## config.mk

```make
export PLATFORM = ihp-sg13g2
export DESIGN_NAME = bus_interconnect
export DESIGN_NICKNAME = d
export VERILOG_FILES = /design/src/rtl/bus_pkg.sv /design/src/rtl/bus_addr_decode.sv /design/src/rtl/bus_interconnect.sv
export SDC_FILE = /design/constraint.sdc
export NUM_CORES = 1
export LEC_CHECK = 0
export ABC_AREA = 1
export ABC_CLOCK_PERIOD_IN_PS = 2900
export BUFFER_PORTS_ARGS = -buffer_cell sg13g2_buf_4
export CAP_MARGIN = 20
export CORE_UTILIZATION = 53
export DETAILED_ROUTE_END_ITERATION = 6
export GPL_TIMING_DRIVEN = 0
export HOLD_SLACK_MARGIN = 0.1
export PLACE_DENSITY = 0.95
export SETUP_SLACK_MARGIN = 0.1
export SLEW_MARGIN = 20
export SYNTH_ARGS = -nofsm -noshare
export SYNTH_HDL_FRONTEND = slang
export SYNTH_SLANG_ARGS = --single-unit
```

## constraint.sdc

```tcl
create_clock -name i_CLK -period 2.9 [get_ports i_CLK]
set_input_delay 0.435 -clock i_CLK [delete_from_list [all_inputs] [get_ports i_CLK]]
set_output_delay 0.435 -clock i_CLK [all_outputs]
set_load 0.05 [all_outputs]
```

## src/rtl/bus_pkg.sv

```systemverilog
`default_nettype none
// ============================================================================
// Module      : bus_pkg
// Description : Shared definitions for the single-master bus interconnect:
//               FSM state encoding, HB transfer-size codes and the default
//               slave address map (up to 8 slots, 256 MB windows).
// Revision    : 1.0 - initial release
// ============================================================================
package bus_pkg;

  localparam int BUS_ADDR_W = 32;

  // Interconnect FSM states
  typedef enum logic [1:0] {
    ST_IDLE   = 2'd0,
    ST_ACTIVE = 2'd1,
    ST_RESP   = 2'd2
  } bus_state_e;

  // HB transfer-size codes carried with each transaction
  localparam logic [1:0] HB_BYTE = 2'b00;
  localparam logic [1:0] HB_HALF = 2'b01;
  localparam logic [1:0] HB_WORD = 2'b10;

  // Default map for the largest legal slave count; the top slices off the
  // low NSLV words. Slot i owns 0xi000_0000..0xiFFF_FFFF.
  localparam logic [8*BUS_ADDR_W-1:0] BUS_DEF_BASE = {
    32'h7000_0000, 32'h6000_0000, 32'h5000_0000, 32'h4000_0000,
    32'h3000_0000, 32'h2000_0000, 32'h1000_0000, 32'h0000_0000
  };
  localparam logic [8*BUS_ADDR_W-1:0] BUS_DEF_MASK = {8{32'hF000_0000}};

endpackage
`default_nettype wire

```

## src/rtl/bus_addr_decode.sv

```systemverilog
`default_nettype none
// ============================================================================
// Module      : bus_addr_decode
// Description : Combinational address decoder. Each slot matches when
//               (addr & mask) == (base & mask); the lowest matching index
//               wins so the hit vector is always one-hot or zero.
// Ports       : addr_i  - address to decode
//               hit_o   - one-hot winning slot (zero on a miss)
//               miss_o  - no slot matched
// Revision    : 1.0 - initial release
// ============================================================================
module bus_addr_decode
  import bus_pkg::*;
#(
  parameter int                        NSLV     = 4,
  parameter logic [NSLV*BUS_ADDR_W-1:0] SLV_BASE = BUS_DEF_BASE[NSLV*BUS_ADDR_W-1:0],
  parameter logic [NSLV*BUS_ADDR_W-1:0] SLV_MASK = BUS_DEF_MASK[NSLV*BUS_ADDR_W-1:0]
) (
  input  logic [BUS_ADDR_W-1:0] addr_i,
  output logic [NSLV-1:0]       hit_o,
  output logic                  miss_o
);

  logic [NSLV-1:0] match;

  for (genvar gi = 0; gi < NSLV; gi++) begin : g_match
    assign match[gi] = ((addr_i & SLV_MASK[gi*BUS_ADDR_W +: BUS_ADDR_W]) ==
                        (SLV_BASE[gi*BUS_ADDR_W +: BUS_ADDR_W] &
                         SLV_MASK[gi*BUS_ADDR_W +: BUS_ADDR_W]));
  end

  // Overlapping windows resolve to the lowest index.
  always_comb begin
    logic found;
    hit_o = '0;
    found = 1'b0;
    for (int i = 0; i < NSLV; i++) begin
      if (match[i] && !found) begin
        hit_o[i] = 1'b1;
        found    = 1'b1;
      end
    end
  end

  assign miss_o = ~(|match);

endmodule
`default_nettype wire

```

## src/rtl/bus_interconnect.sv

```systemverilog
`default_nettype none
// ============================================================================
// Module      : bus_interconnect
// Description : Single-master to NSLV-slave bus interconnect. A request is
//               latched in IDLE and decoded; hits are forwarded to one slave
//               (ACTIVE) until that slave grants or a timeout expires, then a
//               one-cycle completion pulse is returned to the master (RESP).
// Ports       : i_CLK, i_RSTn               - clock, async active-low reset
//               i_M_REQ/WE/RE/ADDR/WDATA/HB - master request
//               o_M_GNT/RDATA/ERR           - master completion
//               o_S_CE/REQ/WE/ADDR/WDATA/HB - slave-side request
//               i_S_GNT/RDATA               - per-slave grant and read data
//               o_ERR_ADDR                  - address of last failed access
// Revision    : 1.0 - initial release
// ============================================================================
module bus_interconnect
  import bus_pkg::*;
#(
  parameter int                        NSLV     = 4,
  parameter int                        DATA_W   = 32,
  parameter logic [NSLV*BUS_ADDR_W-1:0] SLV_BASE = BUS_DEF_BASE[NSLV*BUS_ADDR_W-1:0],
  parameter logic [NSLV*BUS_ADDR_W-1:0] SLV_MASK = BUS_DEF_MASK[NSLV*BUS_ADDR_W-1:0],
  parameter int                        TIMEOUT  = 255
) (
  input  logic                     i_CLK,
  input  logic                     i_RSTn,
  input  logic                     i_M_REQ,
  input  logic                     i_M_WE,
  input  logic                     i_M_RE,
  input  logic [BUS_ADDR_W-1:0]    i_M_ADDR,
  input  logic [DATA_W-1:0]        i_M_WDATA,
  input  logic [1:0]               i_M_HB,
  output logic                     o_M_GNT,
  output logic [DATA_W-1:0]        o_M_RDATA,
  output logic                     o_M_ERR,
  output logic [NSLV-1:0]          o_S_CE,
  output logic                     o_S_REQ,
  output logic                     o_S_WE,
  output logic [BUS_ADDR_W-1:0]    o_S_ADDR,
  output logic [DATA_W-1:0]        o_S_WDATA,
  output logic [1:0]               o_S_HB,
  input  logic [NSLV-1:0]          i_S_GNT,
  input  logic [NSLV*DATA_W-1:0]   i_S_RDATA,
  output logic [BUS_ADDR_W-1:0]    o_ERR_ADDR
);

  localparam logic [15:0] TO_LIMIT = 16'(TIMEOUT);

  bus_state_e            state_q;
  logic [NSLV-1:0]       sel_q;
  logic [BUS_ADDR_W-1:0] addr_q;
  logic [DATA_W-1:0]     wdata_q;
  logic                  we_q;
  logic                  re_q;
  logic [1:0]            hb_q;
  logic [15:0]           cnt_q;
  logic [15:0]           cnt_d;
  logic                  gnt_q;
  logic                  err_q;
  logic [DATA_W-1:0]     rdata_q;
  logic [BUS_ADDR_W-1:0] err_addr_q;

  logic [NSLV-1:0]       dec_hit;
  logic                  dec_miss;
  logic                  slv_gnt;
  logic [DATA_W-1:0]     slv_rdata;
  logic                  capture_rd;

  bus_addr_decode #(
    .NSLV     (NSLV),
    .SLV_BASE (SLV_BASE),
    .SLV_MASK (SLV_MASK)
  ) u_decode (
    .addr_i (i_M_ADDR),
    .hit_o  (dec_hit),
    .miss_o (dec_miss)
  );

  // Only the latched slot's grant and data are observed.
  assign slv_gnt = |(i_S_GNT & sel_q);

  always_comb begin
    slv_rdata = '0;
    for (int i = 0; i < NSLV; i++) begin
      if (sel_q[i]) slv_rdata = slv_rdata | i_S_RDATA[i*DATA_W +: DATA_W];
    end
  end

  // A pure write (WE without RE) keeps the previous read data.
  assign capture_rd = !(we_q && !re_q);
  assign cnt_d      = cnt_q + 16'd1;

  always_ff @(posedge i_CLK or negedge i_RSTn) begin
    if (!i_RSTn) begin
      state_q    <= ST_IDLE;
      sel_q      <= '0;
      addr_q     <= '0;
      wdata_q    <= '0;
      we_q       <= 1'b0;
      re_q       <= 1'b0;
      hb_q       <= '0;
      cnt_q      <= '0;
      gnt_q      <= 1'b0;
      err_q      <= 1'b0;
      rdata_q    <= '0;
      err_addr_q <= '0;
    end else begin
      // Completion flags are single-cycle pulses that accompany RESP.
      gnt_q <= 1'b0;
      err_q <= 1'b0;
      case (state_q)
        ST_IDLE: begin
          if (i_M_REQ) begin
            addr_q  <= i_M_ADDR;
            wdata_q <= i_M_WDATA;
            we_q    <= i_M_WE;
            re_q    <= i_M_RE;
            hb_q    <= i_M_HB;
            sel_q   <= dec_hit;
            if (dec_miss) begin
              state_q    <= ST_RESP;
              gnt_q      <= 1'b1;
              err_q      <= 1'b1;
              rdata_q    <= '0;
              err_addr_q <= i_M_ADDR;
            end else begin
              state_q <= ST_ACTIVE;
              cnt_q   <= 16'd1;
            end
          end
        end
        ST_ACTIVE: begin
          // Grant is tested first so it wins on the timeout cycle.
          if (slv_gnt) begin
            if (capture_rd) rdata_q <= slv_rdata;
            state_q <= ST_RESP;
            gnt_q   <= 1'b1;
            cnt_q   <= '0;
          end else if (cnt_q >= TO_LIMIT) begin
            state_q    <= ST_RESP;
            gnt_q      <= 1'b1;
            err_q      <= 1'b1;
            rdata_q    <= '0;
            err_addr_q <= addr_q;
            cnt_q      <= '0;
          end else begin
            cnt_q <= cnt_d;
          end
        end
        ST_RESP: begin
          state_q <= ST_IDLE;
        end
        default: begin
          state_q <= ST_IDLE;
        end
      endcase
    end
  end

  assign o_M_GNT    = gnt_q;
  assign o_M_ERR    = err_q;
  assign o_M_RDATA  = rdata_q;
  assign o_ERR_ADDR = err_addr_q;
  assign o_S_REQ    = (state_q == ST_ACTIVE);
  assign o_S_CE     = (state_q == ST_ACTIVE) ? sel_q : '0;
  assign o_S_WE     = we_q;
  assign o_S_ADDR   = addr_q;
  assign o_S_WDATA  = wdata_q;
  assign o_S_HB     = hb_q;

endmodule
`default_nettype wire

```

==> results of run 1 <==
cells in the mapped netlist:
cell,n
dfrbpq_1,148
nand2_1,114
o21ai_1,107
nor2_1,78
inv_1,77
nand2_2,61
buf_1,40
nand3_1,40
a21oi_1,39
mux2_1,36
a221oi_1,32
buf_4,7
buf_8,5
buf_2,3
nand2b_1,3
xnor2_1,3
a21o_1,1
a21oi_2,1
a22oi_1,1
nand4_1,1
nor2b_1,1
nor3_1,1
nor3_2,1
power by group:
group | internal [mW] | switching (mW) | total [mW]
Clock | 1.65 | 0.729 | 2.38
Combinational | 1.40 | 2.40 | 3.81
Sequential | 3.77 | 0.330 | 4.10
Total | 6.83 | 3.46 | 10.3
cells by family (layout without fill, tap and decap cells):
family,count (synthesis),count (layout),synth area share [%]
buffers and inverters,132,611,7.23
DFF,148,148,54.8
muxes,36,36,4.94
AOI/OAI and AO/OA,181,181,13.8
xor gates and xnor gates,3,3,0.329
and+or+nand+nor,300,300,18.9
worst max-delay path: stages (launching register included):
cell	delay, ns
dfrbpq_1	0.19
inv_1	0.04
nand2_1	0.03
buf_2	0.08
buf_1	0.18
inv_1	0.17
a21oi_1	0.24
nor2_1	0.09
nand2_1	0.07
buf_4	0.11
buf_1	0.22
buf_4	0.17
buf_1	0.16
nand2_1	0.12
o21ai_1	0.08
registers in the layout (all words and copies together) (netlist names), 2 cells and up:
register    flops
o_S_WDATA      32
cnt_q           8
sel_q           4
o_S_ADDR       32
o_S_HB          2
state_q         2
o_M_RDATA      32
o_ERR_ADDR     32
placed cells by master, fill, tap and decap left out, types with 36 or more instances in the layout:
master	instances
buf_4	347
dfrbpq_1	148
buf_1	118
nand2_1	114
o21ai_1	107
inv_1	89
nor2_1	78
nand2_2	61
nand3_1	40
a21oi_1	39
buf_8	38
mux2_1	36
per-stage QoR:
step / cell area (sq um) / hold slack (ns) / instances
floorplan: 13200 / 0.268 / 800
global placement: 18200 / 0.278 / 1140
detailed placement: 18700 / 0.280 / 1218
CTS: 20300 / 0.222 / 1279
global route: 20300 / 0.199 / 1279
finish: 20300 / 0.244 / 1279
layer usage:
metal	vias to the layer above	track usage (%)
Metal1	3734	-
Metal3	368	22.2
Metal2	3624	37.1
Metal4	6	0.503
Metal5	-	0
cell type report:
type	count	area (sq um)
buffer	55	537
clock buffer	49	1500
clock inverter	12	65.3
fill	821	4110
inverter	77	419
multi-input combinational	520	5020
sequential	148	7250
timing repair buffer	418	5500
path summary, 6_finish.rpt:
path / slack, ns / end / from
max: 0.82 / o_ERR_ADDR[22] / state_q[1]
min: 0.24 / o_S_ADDR[5] / i_M_ADDR[5]
max reg2reg: 0.82 / o_ERR_ADDR[22] / state_q[1]
min reg2reg: 0.29 / o_M_RDATA[5] / o_M_RDATA[5]
max in group asynchronous: 1.74 / o_S_WDATA[26] / i_RSTn
min in group asynchronous: 0.63 / o_S_WDATA[8] / i_RSTn
==> flow_metrics.py, run 1 <==
metrics = {
    "clock_network": {
        "clkTransAtPathRegs_ns": 0.03,
        "cts.htree.levels": 5,
        "cts_tree": "done",
        "clockBufferDepth": 3,
        "cts-resized-gates": 0,
        "cts_hold_buf": 0,
        "cts_root_buf": "buf_8",
        "cts_made_buffers": 49,
        "cts_post_setup_buffers_inserted": 0,
        "clk_latency_ns": 0.38,
        "clock-sinks": 148,
    },
    "timing": {
        "worst_pin_slew_ns": 0.326,
        "slew_violations": 0,
        "tns_ns": 0,
        "drv_fanout": 1,
        "finalCritPeriodShare_pct": 71.7,
        "setup_ws_ns": 0.820,
        "finalHoldViolCount": 0,
        "finalCriticalPeriod_ns": 2.08,
        "rsz0062_at_grt": "false",
        "fmaxAchievable_mhz": 481,
        "final.setup_skew_ns": 0.0155,
        "relSlewSlack_pct": 87.0,
        "setup_viol": 0,
    },
    "power_and_ir_drop": {
        "irDropWorstVdd_v": 0.00646,
        "p_leak_nw": 481,
        "p_total_mw": 10.3,
        "power.density_mw_per_mm2": 507,
    },
    "yosys": {
        "ys_seq_area_share_pct": 54.8,
        "synthCells": 800,
        "ys_warn_count": 1,
        "syn_area_sq_mm": 0.0132,
        "yosys.area.top_type": "dfrbpq_1",
        "ys_types": 23,
        "avgSynthCellArea_sq_um": 16.5,
        "yosysTopAreaCellShare_pct": 54.8,
        "synth_seq_cells": 148,
        "netlist_top_cells_area": "dfrbpq_1 55%, o21ai_1 7.3%, nand2_1 6.3%",
        "synth_nets": 1003,
    },
    "die": {
        "pin_count": 341,
        "start_util_pct": 54.2,
        "tap_cells": 0,
        "fp.dieW_um": 193,
        "row_count": 41,
        "die_h_um": 193,
        "coreArea_sq_mm": 0.0244,
        "dieArea_sq_mm": 0.0372,
    },
    "routing": {
        "routedWlPerCell_um": 32.6,
        "metal4_wirelength_um": 2550,
        "wl_metal2_um": 20900,
        "top_layer_used": "Metal5",
        "metal3_wirelength_um": 18100,
        "wirelength_um": 41600,
        "num_vias": 7732,
        "drc": 0,
        "first_pass_iters": 4,
        "drt_iter0_drc": 644,
        "via_per_inst": 6.05,
        "ant_nets": 0,
    },
    "place": {
        "hpwl_um": 33100,
        "io_buffers": 340,
        "place_congestion": 0.572,
        "dp_slack_ns": 0.892,
    },
    "global_route": {
        "grt_pass1_wl_um": 60100,
        "gr-usage-all-layers_pct": 14.6,
        "antenna_found_initial": 0,
        "grt_pass1_vias": 7619,
        "grt_max_degree": 17,
        "gr-total-overflow": 0,
    },
    "layout": {
        "n_antenna_cell": 0,
        "final_util_pct": 83.2,
        "area_growth_pct": 53.5,
        "layout-drive-gt1-share_pct": 36.5,
        "nNetsFinal": 1472,
    },
    "worst_setup_path": {
        "setup.worst_path.start_class": "register",
        "worst_r2r_path_depth": 14,
        "criticalPathCategory": "register to register",
        "critPathRequiredTime_ns": 3.12,
        "cp_max_fo": 8,
        "cp_data_arrival_time_ns": 2.30,
        "setup.worst_path.end_class": "register",
    },
    "status": {
        "outcome": "finished with violations",
        "violations": "fanout limit",
    },
    "min_path": {
        "hold_path_depth": 3,
        "hold_class": "input port to register",
    },
    "flow_run": {
        "drv_cap": 0,
    },
}
Power figures use the tool's default switching activity.
==> inputs of run 2 (changes only) <==
- ABC_AREA: 1 -> 0
- ABC_CLOCK_PERIOD_IN_PS: 2900 -> 2100
- CORE_UTILIZATION: 53 -> 49
- PLACE_DENSITY: 0.95 -> 0.93
- clock period: 2.9 -> 2.1 ns (I/O delays scaled with it)
==> run 2 against run 1 <==
Net effect:
- the flow still finishes with violations (fanout limit)
- maximum frequency up 14%
- sequential share of layout area up 0.84 points
- first-iteration DRC count down 4.7%
- count of clock-buffer cells in the layout unchanged
- hold slack worse by 0.14 ns
- via count down 5.9%
- combinational power up 33%
- area after synthesis down 3.1%
- total power up 37%
==> flow_metrics.py, run 2 <==
metrics = {
    "status": {
        "outcome": "finished with violations",
        "violations": "fanout limit",
    },
    "clock_network": {
        "cts-resized-gates": 0,
        "clockBufferDepth": 3,
        "cts.htree.levels": 5,
        "cts_hold_buf": 0,
        "cts_tree": "done",
        "cts_made_buffers": 49,
        "clkTransAtPathRegs_ns": 0.03,
        "clk_latency_ns": 0.37,
        "clock-sinks": 148,
        "cts_root_buf": "buf_8",
        "cts_post_setup_buffers_inserted": 0,
    },
    "timing": {
        "tns_ns": 0,
        "fmaxAchievable_mhz": 549,
        "drv_fanout": 1,
        "rsz0062_at_grt": "false",
        "setup_ws_ns": 0.277,
        "finalHoldViolCount": 0,
        "finalCritPeriodShare_pct": 86.8,
        "setup_viol": 0,
        "worst_pin_slew_ns": 0.363,
        "final.setup_skew_ns": 0.0124,
        "finalCriticalPeriod_ns": 1.82,
        "relSlewSlack_pct": 85.5,
        "slew_violations": 0,
    },
    "worst_setup_path": {
        "setup.worst_path.end_class": "register",
        "path_cells": "buf_4, buf_1, or2_1, buf_2, nor2_2, buf_2, buf_1, buf_4, buf_1, mux2_1",
        "critPathRequiredTime_ns": 2.34,
        "crit_family": "buffers and inverters",
        "worstSetupEndpoint": "o_S_ADDR[7]",
        "cpMostUsedCell": "buf_1",
        "cp_max_fo": 8,
        "worst_r2r_path_depth": 10,
        "r2r_end": "o_S_ADDR[7]",
        "criticalPathCategory": "register to register",
        "slowest_stage": "buf_1",
        "setup.worst_path.start_class": "register",
        "max_stage_delay_ns": 0.23,
        "crit_buf_inv": 7,
        "regToRegSetupSlack_ns": 0.28,
        "reg2reg_from": "state_q[1]",
        "cp-startpoint": "state_q[1]",
        "path_depth": 10,
        "cp_data_arrival_time_ns": 2.07,
    },
    "die": {
        "fp.dieW_um": 197,
        "tap_cells": 0,
        "die_h_um": 197,
        "start_util_pct": 50.0,
        "pin_count": 341,
        "dieArea_sq_mm": 0.0387,
        "coreArea_sq_mm": 0.0256,
        "row_count": 42,
    },
    "min_path": {
        "hold_path_depth": 3,
        "hold_class": "input port to register",
    },
    "power_and_ir_drop": {
        "irDropWorstVdd_v": 0.00943,
        "power.density_mw_per_mm2": 710,
        "p_total_mw": 14.1,
        "p_leak_nw": 591,
    },
    "yosys": {
        "synth_nets": 884,
        "avgSynthCellArea_sq_um": 18.8,
        "synth_ff_type": "dfrbpq_1",
        "ys_types": 26,
        "ys_warn_count": 1,
        "netlist_top_cells_area": "dfrbpq_1 57%, mux2_1 9.5%, a22oi_1 9.0%",
        "synth_seq_cells": 148,
        "syn_area_sq_mm": 0.0128,
        "ys_seq_area_share_pct": 56.6,
        "yosys.area.top_type": "dfrbpq_1",
        "synth_common_cells": "148 x dfrbpq_1, 106 x a22oi_1, 77 x inv_1",
        "synthCells": 681,
        "yosysTopAreaCellShare_pct": 56.6,
        "synth.most_common_cell": "dfrbpq_1",
    },
    "routing": {
        "drc": 0,
        "drt_iter0_drc": 614,
        "ant_nets": 0,
        "via_per_inst": 6.31,
        "first_pass_iters": 5,
        "wirelength_um": 40400,
        "num_vias": 7277,
        "routedWlPerCell_um": 35.0,
    },
    "global_route": {
        "grt_pass1_wl_um": 58500,
        "gr-usage-all-layers_pct": 13.6,
        "grt_max_degree": 17,
        "grt_use_metal3_pct": 20.6,
        "antenna_found_initial": 0,
        "use_metal4_pct": 0.355,
        "gr-total-overflow": 0,
        "use_metal2_pct": 34.8,
        "busiest_layer": "Metal2",
        "grt_pass1_vias": 7174,
    },
    "layout": {
        "n_antenna_cell": 0,
        "stdcell_count": 1153,
        "layout_common_cells": "348 x buf_4, 148 x dfrbpq_1, 106 x a22oi_1",
        "area_growth_pct": 54.8,
        "final_common_cell": "buf_4",
        "nNetsFinal": 1346,
        "final_util_pct": 77.4,
        "layout-drive-gt1-share_pct": 36.9,
    },
    "place": {
        "io_buffers": 340,
        "hpwl_um": 32400,
        "place_congestion": 0.579,
        "place_inst": 1092,
        "dp_slack_ns": 0.271,
    },
    "flow_run": {
        "drv_cap": 0,
    },
}
==> run 2: worst min path at each step <==
stage / to / start
finish: re_q / i_M_RE
global route: o_S_ADDR[12] / i_M_ADDR[12]
CTS: re_q / i_M_RE
detailed placement: o_ERR_ADDR[26] / o_ERR_ADDR[26]
global placement: o_ERR_ADDR[12] / o_ERR_ADDR[12]
floorplan: cnt_q[7] / cnt_q[7]
==> run 2: cell families (layout without fill, tap and decap cells) <==
kind of cell    Yosys count  count (layout)  synth area share (%)
buf+inv                 133             605                  8.62
compound gates          190             190                  15.1
mux                      67              67                  9.49
simple gates            143             143                  10.2
flops                   148             148                  56.6
==> run 2: report_power, final <==
group | switching, mW | internal [mW]
logic | 2.99 | 2.08
registers | 0.474 | 5.25
clock network | 1.00 | 2.27
==> run 2: layer usage <==
metal	up-vias	wire length, um
Metal4	0	2480
Metal3	392	17900
Metal5	-	0
Metal1	3472	-
Metal2	3413	20000
==> run 2: area by class of cell <==
class / count / area (sq um)
sequential: 148 / 7250
fill: 920 / 5780
timing repair buffer: 411 / 5450
multi-input combinational: 400 / 4450
clock buffer: 49 / 1500
buffer: 55 / 677
inverter: 78 / 426
clock inverter: 12 / 65.3
==> run 2: worst min-delay path, cell delays in order <==
cell	delay, ns
buf_4	0.06
nand2_1	0.03
o21ai_1	0.04
==> run 2: through the flow <==
step | cell area [sq um] | hold slack (ns)
6_report | 19800 | 0.108
5_1_grt | 19800 | 0.104
4_1_cts | 19800 | 0.103
3_5_place_dp | 18300 | 0.293
3_3_place_gp | 17700 | 0.289
2_1_floorplan | 12800 | 0.287
==> inputs of run 3 (changes only) <==
- RECOVER_POWER: not set -> 50
==> run 3 against run 2 <==
Net effect:
- the flow still finishes with violations (fanout limit)
- combinational power shrank 6.7%
- total power shrank 2.6%
- maximum frequency shrank 1.7%
- setup slack lost 0.031 ns
- clock skew is essentially flat
- global-route usage is the same
- critical path depth is the same
- sequential share of layout area grew 1.2 points
- register-to-register slack lost 0.03 ns
- count of clock-buffer cells in the layout is the same
- sequential cell count is the same
- largest power group unchanged
- highest routed layer is now Metal5
==> flow_metrics.py, run 3 (synthesis gave the netlist of run 2 again) <==
metrics = {
    "die": {
        "dieArea_sq_mm": 0.0387,
        "row_count": 42,
        "tap_cells": 0,
        "fp.dieW_um": 197,
        "coreArea_sq_mm": 0.0256,
        "pin_count": 341,
        "start_util_pct": 50.0,
        "die_h_um": 197,
    },
    "routing": {
        "drt_iter0_drc": 592,
        "num_vias": 7242,
        "first_pass_iters": 5,
        "routedWlPerCell_um": 35.0,
        "drc": 0,
        "wirelength_um": 40400,
        "via_per_inst": 6.28,
        "ant_nets": 0,
    },
    "layout": {
        "final_common_cell": "buf_4",
        "final_util_pct": 75.0,
        "layout-drive-gt1-share_pct": 29.4,
        "n_antenna_cell": 0,
        "layout_common_cells": "263 x buf_4, 178 x buf_1, 148 x dfrbpq_1",
        "nNetsFinal": 1346,
        "area_growth_pct": 49.9,
    },
    "worst_setup_path": {
        "cp_max_fo": 8,
        "setup.worst_path.end_class": "register",
        "cp-startpoint": "sel_q[0]",
        "reg2reg_from": "sel_q[0]",
        "critPathRequiredTime_ns": 2.32,
        "cp_data_arrival_time_ns": 2.07,
        "setup.worst_path.start_class": "register",
        "criticalPathCategory": "register to register",
    },
    "timing": {
        "setup_viol": 0,
        "finalHoldViolCount": 0,
        "final.setup_skew_ns": 0.0127,
        "worst_pin_slew_ns": 0.363,
        "rsz0062_at_grt": "false",
        "finalCriticalPeriod_ns": 1.85,
        "drv_fanout": 1,
        "slew_violations": 0,
        "fmaxAchievable_mhz": 539,
        "tns_ns": 0,
        "setup_ws_ns": 0.246,
        "relSlewSlack_pct": 85.5,
        "hold_slack_ns": 0.108,
        "finalCritPeriodShare_pct": 88.3,
    },
    "power_and_ir_drop": {
        "seqPwrFrac_pct": 41.6,
        "p_int_mw": 9.26,
        "p_leak_nw": 607,
        "p_comb_share_pct": 34.5,
        "irDropWorstVdd_v": 0.00953,
        "power_switching_mw": 4.44,
        "pwr-share-clk_pct": 23.9,
        "p_sw_share_pct": 32.4,
        "power.density_mw_per_mm2": 714,
    },
    "clock_network": {
        "cts-resized-gates": 0,
        "clockBufferDepth": 3,
        "cts_post_setup_buffers_inserted": 0,
        "clkTransAtPathRegs_ns": 0.03,
        "cts_made_buffers": 49,
        "clock-sinks": 148,
        "cts_root_buf": "buf_8",
        "cts.htree.levels": 5,
        "cts_hold_buf": 0,
        "cts_tree": "done",
        "clk_latency_ns": 0.37,
    },
    "place": {
        "io_buffers": 340,
        "dp_slack_ns": 0.271,
        "place_congestion": 0.579,
        "hpwl_um": 32400,
    },
    "global_route": {
        "antenna_found_initial": 0,
        "grt_pass1_wl_um": 58500,
        "gr-total-overflow": 0,
        "grt_pass1_vias": 7174,
        "grt_max_degree": 17,
        "gr-usage-all-layers_pct": 13.6,
    },
    "status": {
        "outcome": "finished with violations",
        "violations": "fanout limit",
    },
    "min_path": {
        "timing.hold.worst.start": "i_M_RE",
        "hold_class": "input port to register",
    },
    "flow_run": {
        "drv_cap": 0,
    },
}
[run 3: through the flow]
stage	cell area, sq um	std cells	power [mW]
2_1_floorplan	12800	681	8.64
6_report	19200	1153	13.7
4_1_cts	19800	1153	14.1
5_1_grt	19200	1153	14.1
3_5_place_dp	18300	1092	10.8
3_3_place_gp	17700	1021	10.5
[run 3: path summary, 6_finish.rpt]
| kind | end | slack, ns | depth (start not counted) |
|---|---|---|---|
| worst max-delay path | o_ERR_ADDR[25] | 0.25 | 10 |
| worst min-delay path | re_q | 0.11 | 3 |
| worst max register to register | o_ERR_ADDR[25] | 0.25 | 10 |
| worst min register to register | o_ERR_ADDR[3] | 0.29 | 2 |
| max in group asynchronous | o_S_WDATA[12] | 0.97 | 5 |
| min in group asynchronous | o_M_RDATA[28] | 0.57 | 3 |
[run 3: worst max-delay path, cell delays in order, from the launching register on]
cell and delay (ns):
dfrbpq_1 0.17, buf_1 0.18, a22oi_1 0.28, and3_1 0.22, buf_8 0.09, buf_8 0.07
buf_1 0.16, buf_2 0.15, buf_1 0.20, a22oi_1 0.11, o21ai_1 0.07
[run 3: final cells by class]
cell class                      instances  area, sq um
Buffer                                 55          660
Timing Repair Buffer                  411         4840
Sequential cell                       148         7250
Multi-Input combinational cell        400         4450
Fill cell                             989         6400
Clock buffer                           49         1500
Clock inverter                         12         65.3
Inverter                               78          426
[run 3: power groups by stage]
stage	sequential [mW]	combinational, mW	clock (mW)
4_1_cts	5.73	5.08	3.28
5_1_grt	5.78	4.94	3.42
3_5_place_dp	5.73	5.04	0
2_1_floorplan	7.13	1.51	0
6_report	5.70	4.73	3.28
3_3_place_gp	5.68	4.84	0
[run 3: per-layer routing]
layer | GRT usage [%] | vias up | routed length [um]
Metal5 | 0 | - | 96
Metal4 | 0.355 | 8 | 2350
Metal3 | 20.6 | 360 | 17700
Metal2 | 34.8 | 3410 | 20200
Metal1 | - | 3464 | -
